### config.mk
export PLATFORM = asap7
export DESIGN_NAME = alu_arbiter
export DESIGN_NICKNAME = d
export VERILOG_FILES = /design/src/rtl/alu_pkg.sv /design/src/rtl/alu_core.sv /design/src/rtl/alu_arbiter.sv
export SDC_FILE = /design/constraint.sdc
export NUM_CORES = 1
export LEC_CHECK = 0
export ABC_AREA = 0
export BUFFER_PORTS_ARGS = -buffer_cell BUFx2_ASAP7_75t_R
export CORE_ASPECT_RATIO = 1.5
export CORE_MARGIN = 1
export CORE_UTILIZATION = 63
export CORNER = BC
export DETAILED_ROUTE_END_ITERATION = 16
export PLACE_DENSITY_LB_ADDON = 0.05
export SYNTH_ARGS = -nofsm -noshare
export SYNTH_HDL_FRONTEND = slang
export SYNTH_SLANG_ARGS = --single-unit
### constraint.sdc
# times in ps, capacitances in fF
create_clock -name clk -period 500 [get_ports clk]
set_clock_uncertainty 15 [all_clocks]
set_input_delay 50 -clock clk [delete_from_list [all_inputs] [get_ports clk]]
set_output_delay 50 -clock clk [all_outputs]
set_load 0.5 [all_outputs]
### src/rtl/alu_pkg.sv
// Shared constants and types for the two-requester ALU arbiter.
// Holds the datapath width, op-code encoding and FSM state type.
package alu_pkg;

    localparam int ALU_W = 12;

    localparam logic [3:0] OP_SHR = 4'd0;
    localparam logic [3:0] OP_SHL = 4'd1;
    localparam logic [3:0] OP_AND = 4'd2;
    localparam logic [3:0] OP_OR  = 4'd3;
    localparam logic [3:0] OP_XOR = 4'd4;
    localparam logic [3:0] OP_NOT = 4'd5;
    localparam logic [3:0] OP_ADD = 4'd6;
    localparam logic [3:0] OP_SUB = 4'd7;
    localparam logic [3:0] OP_MUL = 4'd8;

    // Index of the last multiplier bit handled by the shift-add sequencer.
    localparam logic [3:0] MUL_LAST = 4'd11;

    typedef enum logic [1:0] {
        ST_IDLE,
        ST_EXEC,
        ST_MUL,
        ST_RESP
    } state_t;

endpackage

### src/rtl/alu_core.sv
// Combinational 12-bit ALU for ops 0-7 with carry, sign and overflow flags.
// Ops outside 0-7 yield zero result and flags; the caller flags them illegal.
module alu_core
    import alu_pkg::*;
(
    input  logic [ALU_W-1:0] a,
    input  logic [ALU_W-1:0] b,
    input  logic [3:0]       op,
    output logic [ALU_W-1:0] z,
    output logic             cout,
    output logic             sign,
    output logic             ov
);

    logic [ALU_W:0] sum;
    logic [ALU_W:0] diff;

    always_comb begin
        // NOTE: every output gets a default first so no path leaves a latch.
        z    = '0;
        cout = 1'b0;
        ov   = 1'b0;
        sum  = {1'b0, a} + {1'b0, b};
        diff = {1'b0, a} + {1'b0, ~b} + (ALU_W+1)'(1);
        case (op)
            OP_SHR: z = a >> 1;
            OP_SHL: z = b << 1;
            OP_AND: z = a & b;
            OP_OR:  z = a | b;
            OP_XOR: z = a ^ b;
            OP_NOT: z = ~a;
            OP_ADD: begin
                z    = sum[ALU_W-1:0];
                cout = sum[ALU_W];
                ov   = (a[ALU_W-1] == b[ALU_W-1]) && (sum[ALU_W-1] != a[ALU_W-1]);
            end
            OP_SUB: begin
                z    = diff[ALU_W-1:0];
                cout = diff[ALU_W];
                ov   = (a[ALU_W-1] != b[ALU_W-1]) && (diff[ALU_W-1] != a[ALU_W-1]);
            end
            default: ;
        endcase
        sign = z[ALU_W-1];
    end

endmodule

### src/rtl/alu_arbiter.sv
// Two-requester ALU front end: round-robin grant, one op in flight, registered response.
// Define ALU_ARBITER_MUL_EN to build the 12-cycle shift-add multiplier for op 8.
module alu_arbiter
    import alu_pkg::*;
(
    input  logic             clk,
    input  logic             rst,
    input  logic             req0_valid,
    output logic             req0_ready,
    input  logic [ALU_W-1:0] req0_a,
    input  logic [ALU_W-1:0] req0_b,
    input  logic [3:0]       req0_op,
    input  logic             req1_valid,
    output logic             req1_ready,
    input  logic [ALU_W-1:0] req1_a,
    input  logic [ALU_W-1:0] req1_b,
    input  logic [3:0]       req1_op,
    output logic             rsp_valid,
    input  logic             rsp_ready,
    output logic             rsp_id,
    output logic [ALU_W-1:0] rsp_z,
    output logic             rsp_cout,
    output logic             rsp_sign,
    output logic             rsp_ov,
    output logic             rsp_err
);

    state_t           state;
    logic             ptr;
    logic [ALU_W-1:0] a_q, b_q;
    logic [3:0]       op_q;
    logic             id_q;

    logic             gnt_any, gnt_id;
    logic [ALU_W-1:0] a_sel, b_sel;
    logic [3:0]       op_sel;

    logic [ALU_W-1:0] core_z;
    logic             core_cout, core_sign, core_ov;

    // On contention the pointer picks the winner; a lone requester always wins.
    always_comb begin
        gnt_any = req0_valid | req1_valid;
        gnt_id  = 1'b0;
        if (req0_valid && req1_valid) gnt_id = ptr;
        else if (req1_valid)          gnt_id = 1'b1;
        a_sel  = gnt_id ? req1_a  : req0_a;
        b_sel  = gnt_id ? req1_b  : req0_b;
        op_sel = gnt_id ? req1_op : req0_op;
    end

    assign req0_ready = !rst && (state == ST_IDLE) && req0_valid && !gnt_id;
    assign req1_ready = !rst && (state == ST_IDLE) && req1_valid &&  gnt_id;

    alu_core u_core (
        .a    (a_q),
        .b    (b_q),
        .op   (op_q),
        .z    (core_z),
        .cout (core_cout),
        .sign (core_sign),
        .ov   (core_ov)
    );

`ifdef ALU_ARBITER_MUL_EN
    logic [2*ALU_W-1:0] prod, mcand, prod_next;
    logic [3:0]         cnt;

    assign prod_next = prod + (b_q[0] ? mcand : '0);
`endif

    // NOTE: sequential state uses non-blocking assignments only, so every register
    // samples the values from before the edge regardless of statement order.
    always_ff @(posedge clk) begin
        if (rst) begin
            state     <= ST_IDLE;
            ptr       <= 1'b0;
            rsp_valid <= 1'b0;
            rsp_id    <= 1'b0;
            rsp_z     <= '0;
            rsp_cout  <= 1'b0;
            rsp_sign  <= 1'b0;
            rsp_ov    <= 1'b0;
            rsp_err   <= 1'b0;
`ifdef ALU_ARBITER_MUL_EN
            cnt       <= '0;
`endif
        end else begin
            // NOTE: operand/op/id registers are loaded before use, so they carry no reset.
            case (state)
                ST_IDLE: begin
                    if (gnt_any) begin
                        a_q  <= a_sel;
                        b_q  <= b_sel;
                        op_q <= op_sel;
                        id_q <= gnt_id;
                        if (req0_valid && req1_valid) ptr <= ~gnt_id;
`ifdef ALU_ARBITER_MUL_EN
                        prod  <= '0;
                        mcand <= {{ALU_W{1'b0}}, a_sel};
                        cnt   <= '0;
                        state <= (op_sel == OP_MUL) ? ST_MUL : ST_EXEC;
`else
                        state <= ST_EXEC;
`endif
                    end
                end
                ST_EXEC: begin
                    rsp_valid <= 1'b1;
                    rsp_id    <= id_q;
                    if (op_q > OP_SUB) begin
                        rsp_z    <= '0;
                        rsp_cout <= 1'b0;
                        rsp_sign <= 1'b0;
                        rsp_ov   <= 1'b0;
                        rsp_err  <= 1'b1;
                    end else begin
                        rsp_z    <= core_z;
                        rsp_cout <= core_cout;
                        rsp_sign <= core_sign;
                        rsp_ov   <= core_ov;
                        rsp_err  <= 1'b0;
                    end
                    state <= ST_RESP;
                end
`ifdef ALU_ARBITER_MUL_EN
                ST_MUL: begin
                    if (cnt == MUL_LAST) begin
                        rsp_valid <= 1'b1;
                        rsp_id    <= id_q;
                        rsp_z     <= prod_next[ALU_W-1:0];
                        rsp_cout  <= |prod_next[2*ALU_W-1:ALU_W];
                        rsp_ov    <= |prod_next[2*ALU_W-1:ALU_W];
                        rsp_sign  <= prod_next[ALU_W-1];
                        rsp_err   <= 1'b0;
                        cnt       <= '0;
                        state     <= ST_RESP;
                    end else begin
                        prod  <= prod_next;
                        mcand <= mcand << 1;
                        b_q   <= b_q >> 1;
                        cnt   <= cnt + 4'd1;
                    end
                end
`endif
                ST_RESP: begin
                    if (rsp_ready) begin
                        rsp_valid <= 1'b0;
                        state     <= ST_IDLE;
                    end
                end
                default: state <= ST_IDLE;
            endcase
        end
    end

endmodule

Word-level counts from Yosys, hierarchy flattened
Index checks and enable logic that the tools add are counted.
- add/subtract/negate cells: 3
- magnitude comparators: 1
- eq/ne operators: 15
- multiplexer cells: 18
- bitwise operators: 8
- reductions and logical operators: 17
- operators with widths (operator ; number):
    $pmux W12 S8 ; 1
    $mux W12 ; 3
    $add A12 B12 Y13 ; 2
    $not A12 Y12 ; 2
    $eq A4 B3 Y1 const B ; 4
    $add A13 B1 Y13 const B ; 1
    $and A12 B12 Y12 ; 1
    $or A12 B12 Y12 ; 1
    $xor A12 B12 Y12 ; 1
    $eq A4 B2 Y1 const B ; 2
    $logic_and A1 B1 Y1 ; 8
    $mux W1 ; 7
    $pmux W1 S2 ; 3
    $pmux W2 S3 ; 1
    $reduce_and A3 Y1 ; 2
    $eq A4 B1 Y1 const B ; 1
    $gt A4 B3 Y1 const B ; 1
    $logic_not A4 Y1 ; 1
    $mux W2 ; 2
    $mux W4 ; 1
    $ne A2 B2 Y1 const B ; 2
    $reduce_and A2 Y1 ; 2
    $ne A1 B1 Y1 ; 3
    $eq A2 B1 Y1 const B ; 1
    7 further kinds ; 9
- register bits: 50
- input port bits: 61
- output and inout bits: 20
- logic and storage cells: 75

Longest topological paths before layout
Gate-level depths: netlist of run 1.
- word-level depth: 7
- mapped depth: 10
- gate-level depth less buffers: 9

Cells and area by module
Synthesis of run 1 repeated with hierarchy kept, for this count alone.
- cell total of the unflattened synthesis: 569
- area, all modules: 63.598 µm²
- by module, submodules not included (module ; instances ; cells an instance ; area an instance (µm²) ; sequential area each (µm²)):
    alu_arbiter ; 1 ; 302 ; 35.284 ; 14.580
    alu_core ; 1 ; 267 ; 28.314 ; 0.000

Worst setup path after synthesis of run 1
Ideal clock, no wire load.
- path kind: register -> register
- from: reg a_q[1]
- to: reg rsp_z[8]
- setup time: 10.2 ps
- arrival time: 259.1 ps
- data required time: 474.8 ps
- path slack: 215.7 ps
- cell stages (with the launch flop): 11
- buffers on the path: 1
- clock period less this slack: 284.3 ps
- cell sequence: DFFHQNx1 -> BUFx3 -> INVx1 -> FAx1 -> MAJx2 -> OA211x2 -> OR3x1 -> OA21x2 -> XNOR2x1 -> AO221x1 -> OA211x2
- word-level cells in the longest chain between the ends: 4
- elaborated cells between the ends (all ways): 5
- those cells by class: 3 x add/sub; 2 x mux
- ends and longest elaborated chain (item ; RTL line ; RTL):
    start: declaration ; alu_arbiter.sv:30 ; logic [ALU_W-1:0] a_q, b_q;
    start signal: assignment ; alu_arbiter.sv:93 ; a_q <= a_sel;
    $add A12 B12 Y13 ; alu_core.sv:24 ; diff = {1'b0, a} + {1'b0, ~b} + (ALU_W+1)'(1);
    $add A13 B1 Y13 ; alu_core.sv:24 ;
    $pmux W12 S8 (*) ; alu_core.sv:25 ; case (op)
    $mux W12 (*) ; alu_arbiter.sv:111 ; if (op_q > OP_SUB) begin
    end signal: assignment ; alu_arbiter.sv:118 ; rsp_z <= core_z;
    end: declaration ; alu_arbiter.sv:21 ; output logic [ALU_W-1:0] rsp_z,
Mark *: on every way between the ends. The rest lies on a longest branch, timed or not.
A chain may end at the register's enable or synchronous reset.

Worst setup path after layout of run 1
- from: reg op_q[2]
- to: reg rsp_z[3]
- word-level cells in the longest chain between the ends: 3
- elaborated cells between the ends (all ways): 11
- those cells by class: 1 x order compare; 7 x eq/ne; 2 x mux; 1 x reduce/logical
- ends and longest elaborated chain (item ; RTL line ; RTL):
    start: declaration ; alu_arbiter.sv:31 ; logic [3:0] op_q;
    start signal: assignment ; alu_arbiter.sv:95 ; op_q <= op_sel;
    $eq A4 B3 Y1 (tied with other cells) ; alu_core.sv:25 ;
    $pmux W12 S8 ; alu_core.sv:25 ;
    $mux W12 (*) ; alu_arbiter.sv:111 ;
Marked as above.

==> results.ini, run 1 <==
[status]
status = finished, final reports clean

[yosys]
async_flop_share = 0
synthTopCellsByArea = DFFHQNx1 (22%), OA211x2 (10%), NAND2x1 (7.0%), AOI21x1 (5.6%), INVx1 (5.3%)
synth_common_cells = INVx1 (79), OA211x2 (56), NAND2x1 (52)
postSynthCellCount = 564
synth_seq_cells = 49
syn_area_per_cell_sq_um = 0.1154
netlist.top_cell.by_area = DFFHQNx1
yosysTopAreaCellShare = 0.2195
synth-main-ff-cell = DFFHQNx1
syn_nets = 627
synth_area_sq_um = 65.09
yosysUniqueCellTypes = 43
yosysSeqAreaShare = 0.2195
synth_most_common_cell = INVx1
ys_warn_count = 1

[floorplan]
start_util = 0.6484
die_x_microns = 10.30
die_area_sq_um = 148.8
die_y_microns = 14.45
io_pins = 81
coreArea_sq_um = 100.4
rows = 45

[clock_tree]
cts_root_buffer = BUFx4
clk_latency_ps = 45
cts_setup_buffers = 0
clk_pin_slew_ps = 23
max-clock-path-buffers = 2
cts_tree = done
htreeDepth = 2
cts_buffers = 5
cts_sinks = 49
ctsResizeCount = 0
ctsHoldBuffers = 0

[routing]
m4WireLength_microns = 127
vias = 5106
wl_m2_microns = 480
drt_iter0_drc = 109
drcViolationCount = 0
wire_per_inst_microns = 2.007
firstDrtPassIters = 4
wl_mm = 1.389
avgViaCountPerCell = 7.379
antenna_left = 0
m3_length_microns = 724

[placed_design]
io_buffer_count = 80
placedCellCount = 684
pre_cts_slack_ps = 185.8
hpwl_mm = 1.097
place.gp.congestion = 0.6017

[power_and_ir_drop]
leakage_nw = 44.10
ir_drop_mv = 4.005
power_w = 0.0009559
power_density_nw_per_um2 = 13610

[flow_run]
maxCapViolations = 0

[critical_path]
crit_top_cell = OA211x2
path_buf_inv = 1
cp.required_ps = 519
path_delay_family = compound AO/OA/AOI/OAI gates
critPathLaunchType = flip-flop
critPathKind = reg -> reg
crit_chain = INVx1 -> OR4x1 -> OA22x2 -> OA211x2 -> OA211x2 -> OA211x2 -> AOI211x1
worst_setup_path_end_kind = flip-flop
critPathMaxFanout = 16
cp.arrival_ps = 345
crit_path_max_incr_delay_ps = 71
slowest_stage = DFFHQNx1

[sta]
rsz0062_at_grt = no
period_share = 0.6535
fin_setup_tns_ps = 0
max_slew_margin = 0.3268
setup_viol = 0
layout_min_cycle_time_ps = 326.8
slew_violations = 0
hold_violations = 0
worst_slew_pin_slew_ps = 215.4
max_freq_mhz = 3060
postLayoutSetupSlackWorst_ps = 173.2

[final_layout]
antenna_cells = 0
syn2layout_area_growth_pct = 7.886
final_core_utilization = 0.6995
instances_no_fill = 692
drive_gt1_frac = 0.4252
nNetsFinal = 664

[global_routing]
grt-ovfl-total = 0
grt_start_max_net_pins = 53
grt_pass1_vias = 4759
grt_usage = 0.1130
grt_pass1_wl_mm = 2.217

[worst_hold_path]
hp-class = in -> reg

area by class of cell:
class / count / area [sq um]
timing repair buffer: 81 / 5.919
tap: 90 / 2.624
multi-input combinational: 384 / 42.85
inverter: 80 / 3.514
sequential: 49 / 14.29
clock inverter: 3 / 0.5103
clock buffer: 5 / 0.5103
fill: 599 / 30.17
kinds of logic after synthesis:
| kind of cell | synth area share |
|---|---|
| AOI/OAI and AO/OA | 0.3607 |
| and+or+nand+nor | 0.2119 |
| buffers and inverters | 0.1221 |
| DFF | 0.2195 |
| xor gates and xnor gates | 0.05735 |
| adders and majority gates | 0.02845 |
stage by stage:
stage	hold WS [ps]	area, sq um
final	7.760	70.22
after global routing	7.939	70.22
after CTS	7.245	70.22
after detailed placement	25.68	69.20
after global placement	25.40	69.20
after floorplan	24.04	65.09
cells in the final DEF (no fill, tap or decap), drive strengths merged, types with 9 or more instances in the layout:
cell / instances
NAND2: 52
OR4: 9
AND2: 25
BUF: 86
OR3: 14
INV: 82
NOR2: 11
AND3: 15
OA211: 56
OA21: 22
MAJ: 11
DFFHQN: 49
OR2: 16
AO21: 30
XNOR2: 18
AOI21: 31
final timing paths:
check	start	endpoint	slack, ps	cells after the start
setup / recovery	op_q[2]$_DFFE_PP_	rsp_z[3]$_SDFFE_PP0P_	173	7
hold / removal	rsp_ready	rsp_valid$_SDFFE_PP0P_	8	3
hold reg to reg	rsp_z[1]$_SDFFE_PP0P_	rsp_z[1]$_SDFFE_PP0P_	27	1
setup reg to reg	op_q[2]$_DFFE_PP_	rsp_z[3]$_SDFFE_PP0P_	173	7
flip-flops by register name (all words and copies together), names as in the netlist, 2 cells and up:
register,cells
b_q,12
state,2
op_q,4
a_q,12
rsp_z,12
layer usage:
layer	share of wire	global-route usage
M7	0	0
M4	0.091	0.03383
M3	0.52	0.2479
M5	0.040	0.03648
M6	0	0
M2	0.35	0.2266
worst min-delay path: stages:
cell     delay, ps
BUFx2           11
AO21x1          14
AOI21x1          6
power breakdown:
| part | switching (W) | leakage, nW | internal (W) |
|---|---|---|---|
| logic | 0.000260 | 36.0 | 0.000305 |
| clock network | 0.0000570 | 0.621 | 0.0000293 |
| registers | 0.0000960 | 7.45 | 0.000209 |
No activity file was read; power rests on OpenSTA's default activity.
==> run 2: changes to the inputs <==
Settings changed: CORE_UTILIZATION 63 to 58.
Clock period 500 ps to 320 ps, I/O delays scaled along.
==> run 2 against run 1 <==
Global-route usage up 0.34 points. Critical path depth grew 2. Combinational power up 71%. Final cell count up 11%. Core utilization down 0.14 points. Power up 63%. Die area is 7.2% higher. Non-clock buffer count increased by 73. Fmax grew 13%. Sequential power increased by 43%. Highest routed layer unchanged.
==> results.ini, run 2 (synthesis results as in run 1) <==
[floorplan]
die_y_microns = 14.97
die_area_sq_um = 159.5
start_util = 0.5974
die_x_microns = 10.65
io_pins = 81
coreArea_sq_um = 109.0
rows = 47

[critical_path]
worst_setup_path_end_kind = flip-flop
critPathMaxFanout = 7
critPathLaunchType = flip-flop
crit_path_start = b_q[0]$_DFFE_PP_
cp.arrival_ps = 307
slowest_stage = DFFHQNx1
crit_chain = NOR2x1 -> FAx1 -> MAJx2 -> OA211x2 -> OR3x1 -> OAI22x1 -> XNOR2x2 -> OA211x2 -> OAI22x1
r2r_start = b_q[0]$_DFFE_PP_
critPathKind = reg -> reg
crit_path_max_incr_delay_ps = 56
cp.required_ps = 339

[global_routing]
grt-ovfl-total = 0
grt_usage = 0.1164
grt_pass1_wl_mm = 2.432
grt_pass1_vias = 5222
grt_start_max_net_pins = 53

[routing]
antenna_left = 0
wl_mm = 1.512
m3_length_microns = 794
wl_m2_microns = 512
m4WireLength_microns = 148
avgViaCountPerCell = 7.177
wire_per_inst_microns = 1.966
top_layer = M5
firstDrtPassIters = 4
vias = 5519
drt_iter0_drc = 144
drcViolationCount = 0

[clock_tree]
ctsHoldBuffers = 57
cts_setup_buffers = 0
clk_pin_slew_ps = 24
htreeDepth = 2
ctsResizeCount = 0
clk_latency_ps = 46
cts_root_buffer = BUFx4
max-clock-path-buffers = 2
cts_tree = done
cts_sinks = 49
cts_buffers = 5

[placed_design]
place.gp.congestion = 0.5990
io_buffer_count = 80
placed_area_sq_um = 70.77
hpwl_mm = 1.172
pre_cts_slack_ps = 36.45

[final_layout]
reg_top3 = a_q (12), b_q (12), rsp_z (12)
final_common_cell = BUFx2
nNetsFinal = 737
drive_gt1_frac = 0.4874
stdcell_area_sq_um = 76.06
antenna_cells = 0
final_cell_mix = BUFx2 (137), INVx1 (79), OA211x2 (56)
syn2layout_area_growth_pct = 16.87
final_core_utilization = 0.6981

[sta]
max_freq_mhz = 3470
slew_violations = 0
setup_viol = 0
worst_slew_pin_slew_ps = 111.6
rsz0062_at_grt = no
period_share = 0.9005
whs_ps = 0.6822
fin_setup_tns_ps = 0
postLayoutSetupSlackWorst_ps = 31.83
hold_violations = 0
max_slew_margin = 0.6513
layout_min_cycle_time_ps = 288.2

[power_and_ir_drop]
power_density_nw_per_um2 = 20430
power_frac_seq = 0.281
netSwitchingFraction = 0.4223
ir_drop_mv = 5.421
leakage_nw = 48.48
p_switching_w = 0.0006563
power_frac_clock = 0.097
internal_power_w = 0.0008977
combPwrFrac = 0.622

[worst_hold_path]
hold_start = req0_b[9]
hp-class = in -> reg

[status]
status = finished, final reports clean

[flow_run]
maxCapViolations = 0

[run 2: cell count changes in the layout (fill, tap and decap cells not counted), sizes merged]
cell,before,now
INV,82,81
BUF,86,160
[run 2: power by group through the flow]
stage          clock (W)  sequential (W)  combinational, W
2_1_floorplan          0        0.000361          0.000941
3_3_place_gp           0        0.000442          0.000931
3_5_place_dp           0        0.000444          0.000940
4_1_cts         0.000152        0.000435          0.000959
5_1_grt         0.000157        0.000441          0.000999
6_report        0.000150        0.000437          0.000967
[run 2: cell type report]
cell class                 count  area, sq um
clock buffer                   6       0.7436
clock inverter                 2       0.3937
fill                         594        32.89
inverter                      80        3.514
multi-input combinational    384        42.85
sequential                    49        14.29
tap                           94        2.741
timing repair buffer         154        11.53
[run 2: per-stage QoR]
step           power [W]  instances
3_5_place_dp    0.001384        704
6_report        0.001554        769
2_1_floorplan   0.001302        564
3_3_place_gp    0.001372        704
5_1_grt         0.001598        769
4_1_cts         0.001546        769
[run 2: routing by layer]
metal | vias up | global-route usage
M5 | 0 | 0.03344
M3 | 347 | 0.2547
M2 | 2934 | 0.2415
M6 | 0 | 0
M7 | - | 0
M1 | 2177 | -
M4 | 61 | 0.03036
[run 2: worst max-delay path: cells and delay by family (launching register included)]
| kind | cells | cell delay (ps) |
|---|---|---|
| AOI/OAI and AO/OA | 4 | 76 |
| xor gates and xnor gates | 1 | 27 |
| adders and majority gates | 2 | 50 |
| DFF | 1 | 56 |
| and+or+nand+nor | 2 | 51 |
[run 2: final timing paths]
check	end	slack (ps)	cells past startpoint
min reg2reg	rsp_z[3]$_SDFFE_PP0P_	26	1
max reg2reg	rsp_z[10]$_SDFFE_PP0P_	32	9
min	b_q[9]$_DFFE_PP_	0.7	4
max	rsp_z[10]$_SDFFE_PP0P_	32	9
==> run 3: changes to the inputs <==
Settings changed: CORE_MARGIN 1 to 2.
==> run 3 against run 2 <==
Via count up 1.9%. Combinational power up 0.4%. Register-to-register slack about the same. First-iteration DRC count up 4.9%. Core utilization down 0.37 points. Flip-flop and latch count unchanged. Largest power group unchanged.
==> results.ini, run 3 (synthesis results as in run 1) <==
[final_layout]
syn2layout_area_growth_pct = 16.24
final_common_cell = BUFx2
reg_top3 = a_q (12), b_q (12), rsp_z (12)
stdcell_area_sq_um = 75.66
drive_gt1_frac = 0.4866
final_cell_mix = BUFx2 (134), INVx1 (79), OA211x2 (56)
antenna_cells = 0
nNetsFinal = 736

[sta]
hold_violations = 0
max_freq_mhz = 3477
layout_min_cycle_time_ps = 287.6
slew_violations = 0
fin_setup_tns_ps = 0
worst_slew_pin_slew_ps = 85.63
setup_viol = 0
max_slew_margin = 0.7324
rsz0062_at_grt = no
period_share = 0.8989

[flow_run]
maxCapViolations = 0

[placed_design]
hpwl_mm = 1.258
placed_area_sq_um = 71.03
io_buffer_count = 80
place.gp.congestion = 0.6229

[power_and_ir_drop]
ir_drop_mv = 4.700
leakage_nw = 48.29
power_density_nw_per_um2 = 20290

[critical_path]
cp.required_ps = 340
rrSetupSlack_ps = 32
worst_setup_path_end_kind = flip-flop
r2r-end = rsp_z[10]$_SDFFE_PP0P_
critPathLaunchType = flip-flop
critPathMaxFanout = 7
r2r_start = b_q[0]$_DFFE_PP_
critPathKind = reg -> reg
worstRegToRegCells = 9
cp.arrival_ps = 308

[global_routing]
grt_pass1_vias = 5116
grt_start_max_net_pins = 55
grt_pass1_wl_mm = 2.510
grt_usage = 0.08785
grt-ovfl-total = 0

[floorplan]
start_util = 0.5974
die_y_microns = 16.97
die_area_sq_um = 214.7
coreArea_sq_um = 109.0
rows = 47
die_x_microns = 12.65
io_pins = 81

[clock_tree]
ctsResizeCount = 0
cts_buffers = 5
htreeDepth = 2
ctsHoldBuffers = 53
cts_tree = done
clk_pin_slew_ps = 23
cts_setup_buffers = 0
cts_sinks = 49
cts_root_buffer = BUFx4
clk_latency_ps = 44
max-clock-path-buffers = 2

[worst_hold_path]
hold_start = rsp_ready
holdPathEnd = rsp_valid$_SDFFE_PP0P_
min_path_cells = 4
hp-class = in -> reg

[routing]
drt_iter0_drc = 151
wl_m2_microns = 527
m4WireLength_microns = 178
drcViolationCount = 0
avgViaCountPerCell = 7.320
wire_per_inst_microns = 2.069
m3_length_microns = 811
wl_mm = 1.589
firstDrtPassIters = 4
antenna_left = 0
vias = 5622

[status]
status = finished, final reports clean

run 3: layer usage:
layer	global-route usage	vias up
M1	-	2173
M2	0.1692	3001
M3	0.1918	382
M4	0.03444	64
M5	0.02883	2
M6	0	0
M7	0	-
run 3: worst max-delay path by stage:
stage | startpoint | endpoint | slack (ps) | cells after the start
after floorplan | a_q[1]$_DFFE_PP_ | rsp_z[8]$_SDFFE_PP0P_ | 36 | 10
after global routing | b_q[0]$_DFFE_PP_ | rsp_z[10]$_SDFFE_PP0P_ | 28 | 9
after global placement | b_q[0]$_DFFE_PP_ | rsp_z[8]$_SDFFE_PP0P_ | 38 | 9
after CTS | b_q[0]$_DFFE_PP_ | rsp_z[10]$_SDFFE_PP0P_ | 36 | 9
final | b_q[0]$_DFFE_PP_ | rsp_z[10]$_SDFFE_PP0P_ | 32 | 9
after detailed placement | b_q[0]$_DFFE_PP_ | rsp_z[8]$_SDFFE_PP0P_ | 34 | 9
run 3: through the flow:
| step | cells | hold WS [ps] | utilization | total power [W] | setup slack [ps] |
|---|---|---|---|---|---|
| after floorplan | 564 | 24.04 | - | 0.001302 | 35.72 |
| after global placement | 707 | 25.37 | 0.6519 | 0.001377 | 37.60 |
| after detailed placement | 707 | 25.64 | 0.6519 | 0.001388 | 34.41 |
| after CTS | 768 | 0.1560 | 0.6944 | 0.001526 | 36.08 |
| after global routing | 768 | 0.3906 | 0.6944 | 0.001579 | 28.40 |
| final | 768 | 0.6648 | 0.6944 | 0.001535 | 32.36 |
run 3: area by class of cell:
| class | count | area, sq um |
|---|---|---|
| Clock buffer | 6 | 0.5832 |
| Clock inverter | 2 | 0.1750 |
| Fill cell | 595 | 33.30 |
| Inverter | 80 | 3.514 |
| Multi-Input combinational cell | 384 | 42.85 |
| Sequential cell | 49 | 14.29 |
| Tap cell | 94 | 2.741 |
| Timing Repair Buffer | 153 | 11.50 |
run 3: where the power goes:
group	leakage [nW]	total, W	internal (W)	switching [W]
Combinational	40.3	0.000971	0.000509	0.000462
Sequential	7.45	0.000434	0.000326	0.000108
Clock	0.554	0.000130	0.0000463	0.0000836
Total	48.3	0.00154	0.000881	0.000654
run 3: critical path, stage by stage, from the launching register on:
cell and delay (ps):
DFFHQNx1 56, NOR2x1 20, FAx1 24, MAJx2 26, OA211x2 25, OR3x1 31, OAI22x1 18, XNOR2x2 27
OA211x2 23, OAI22x1 11
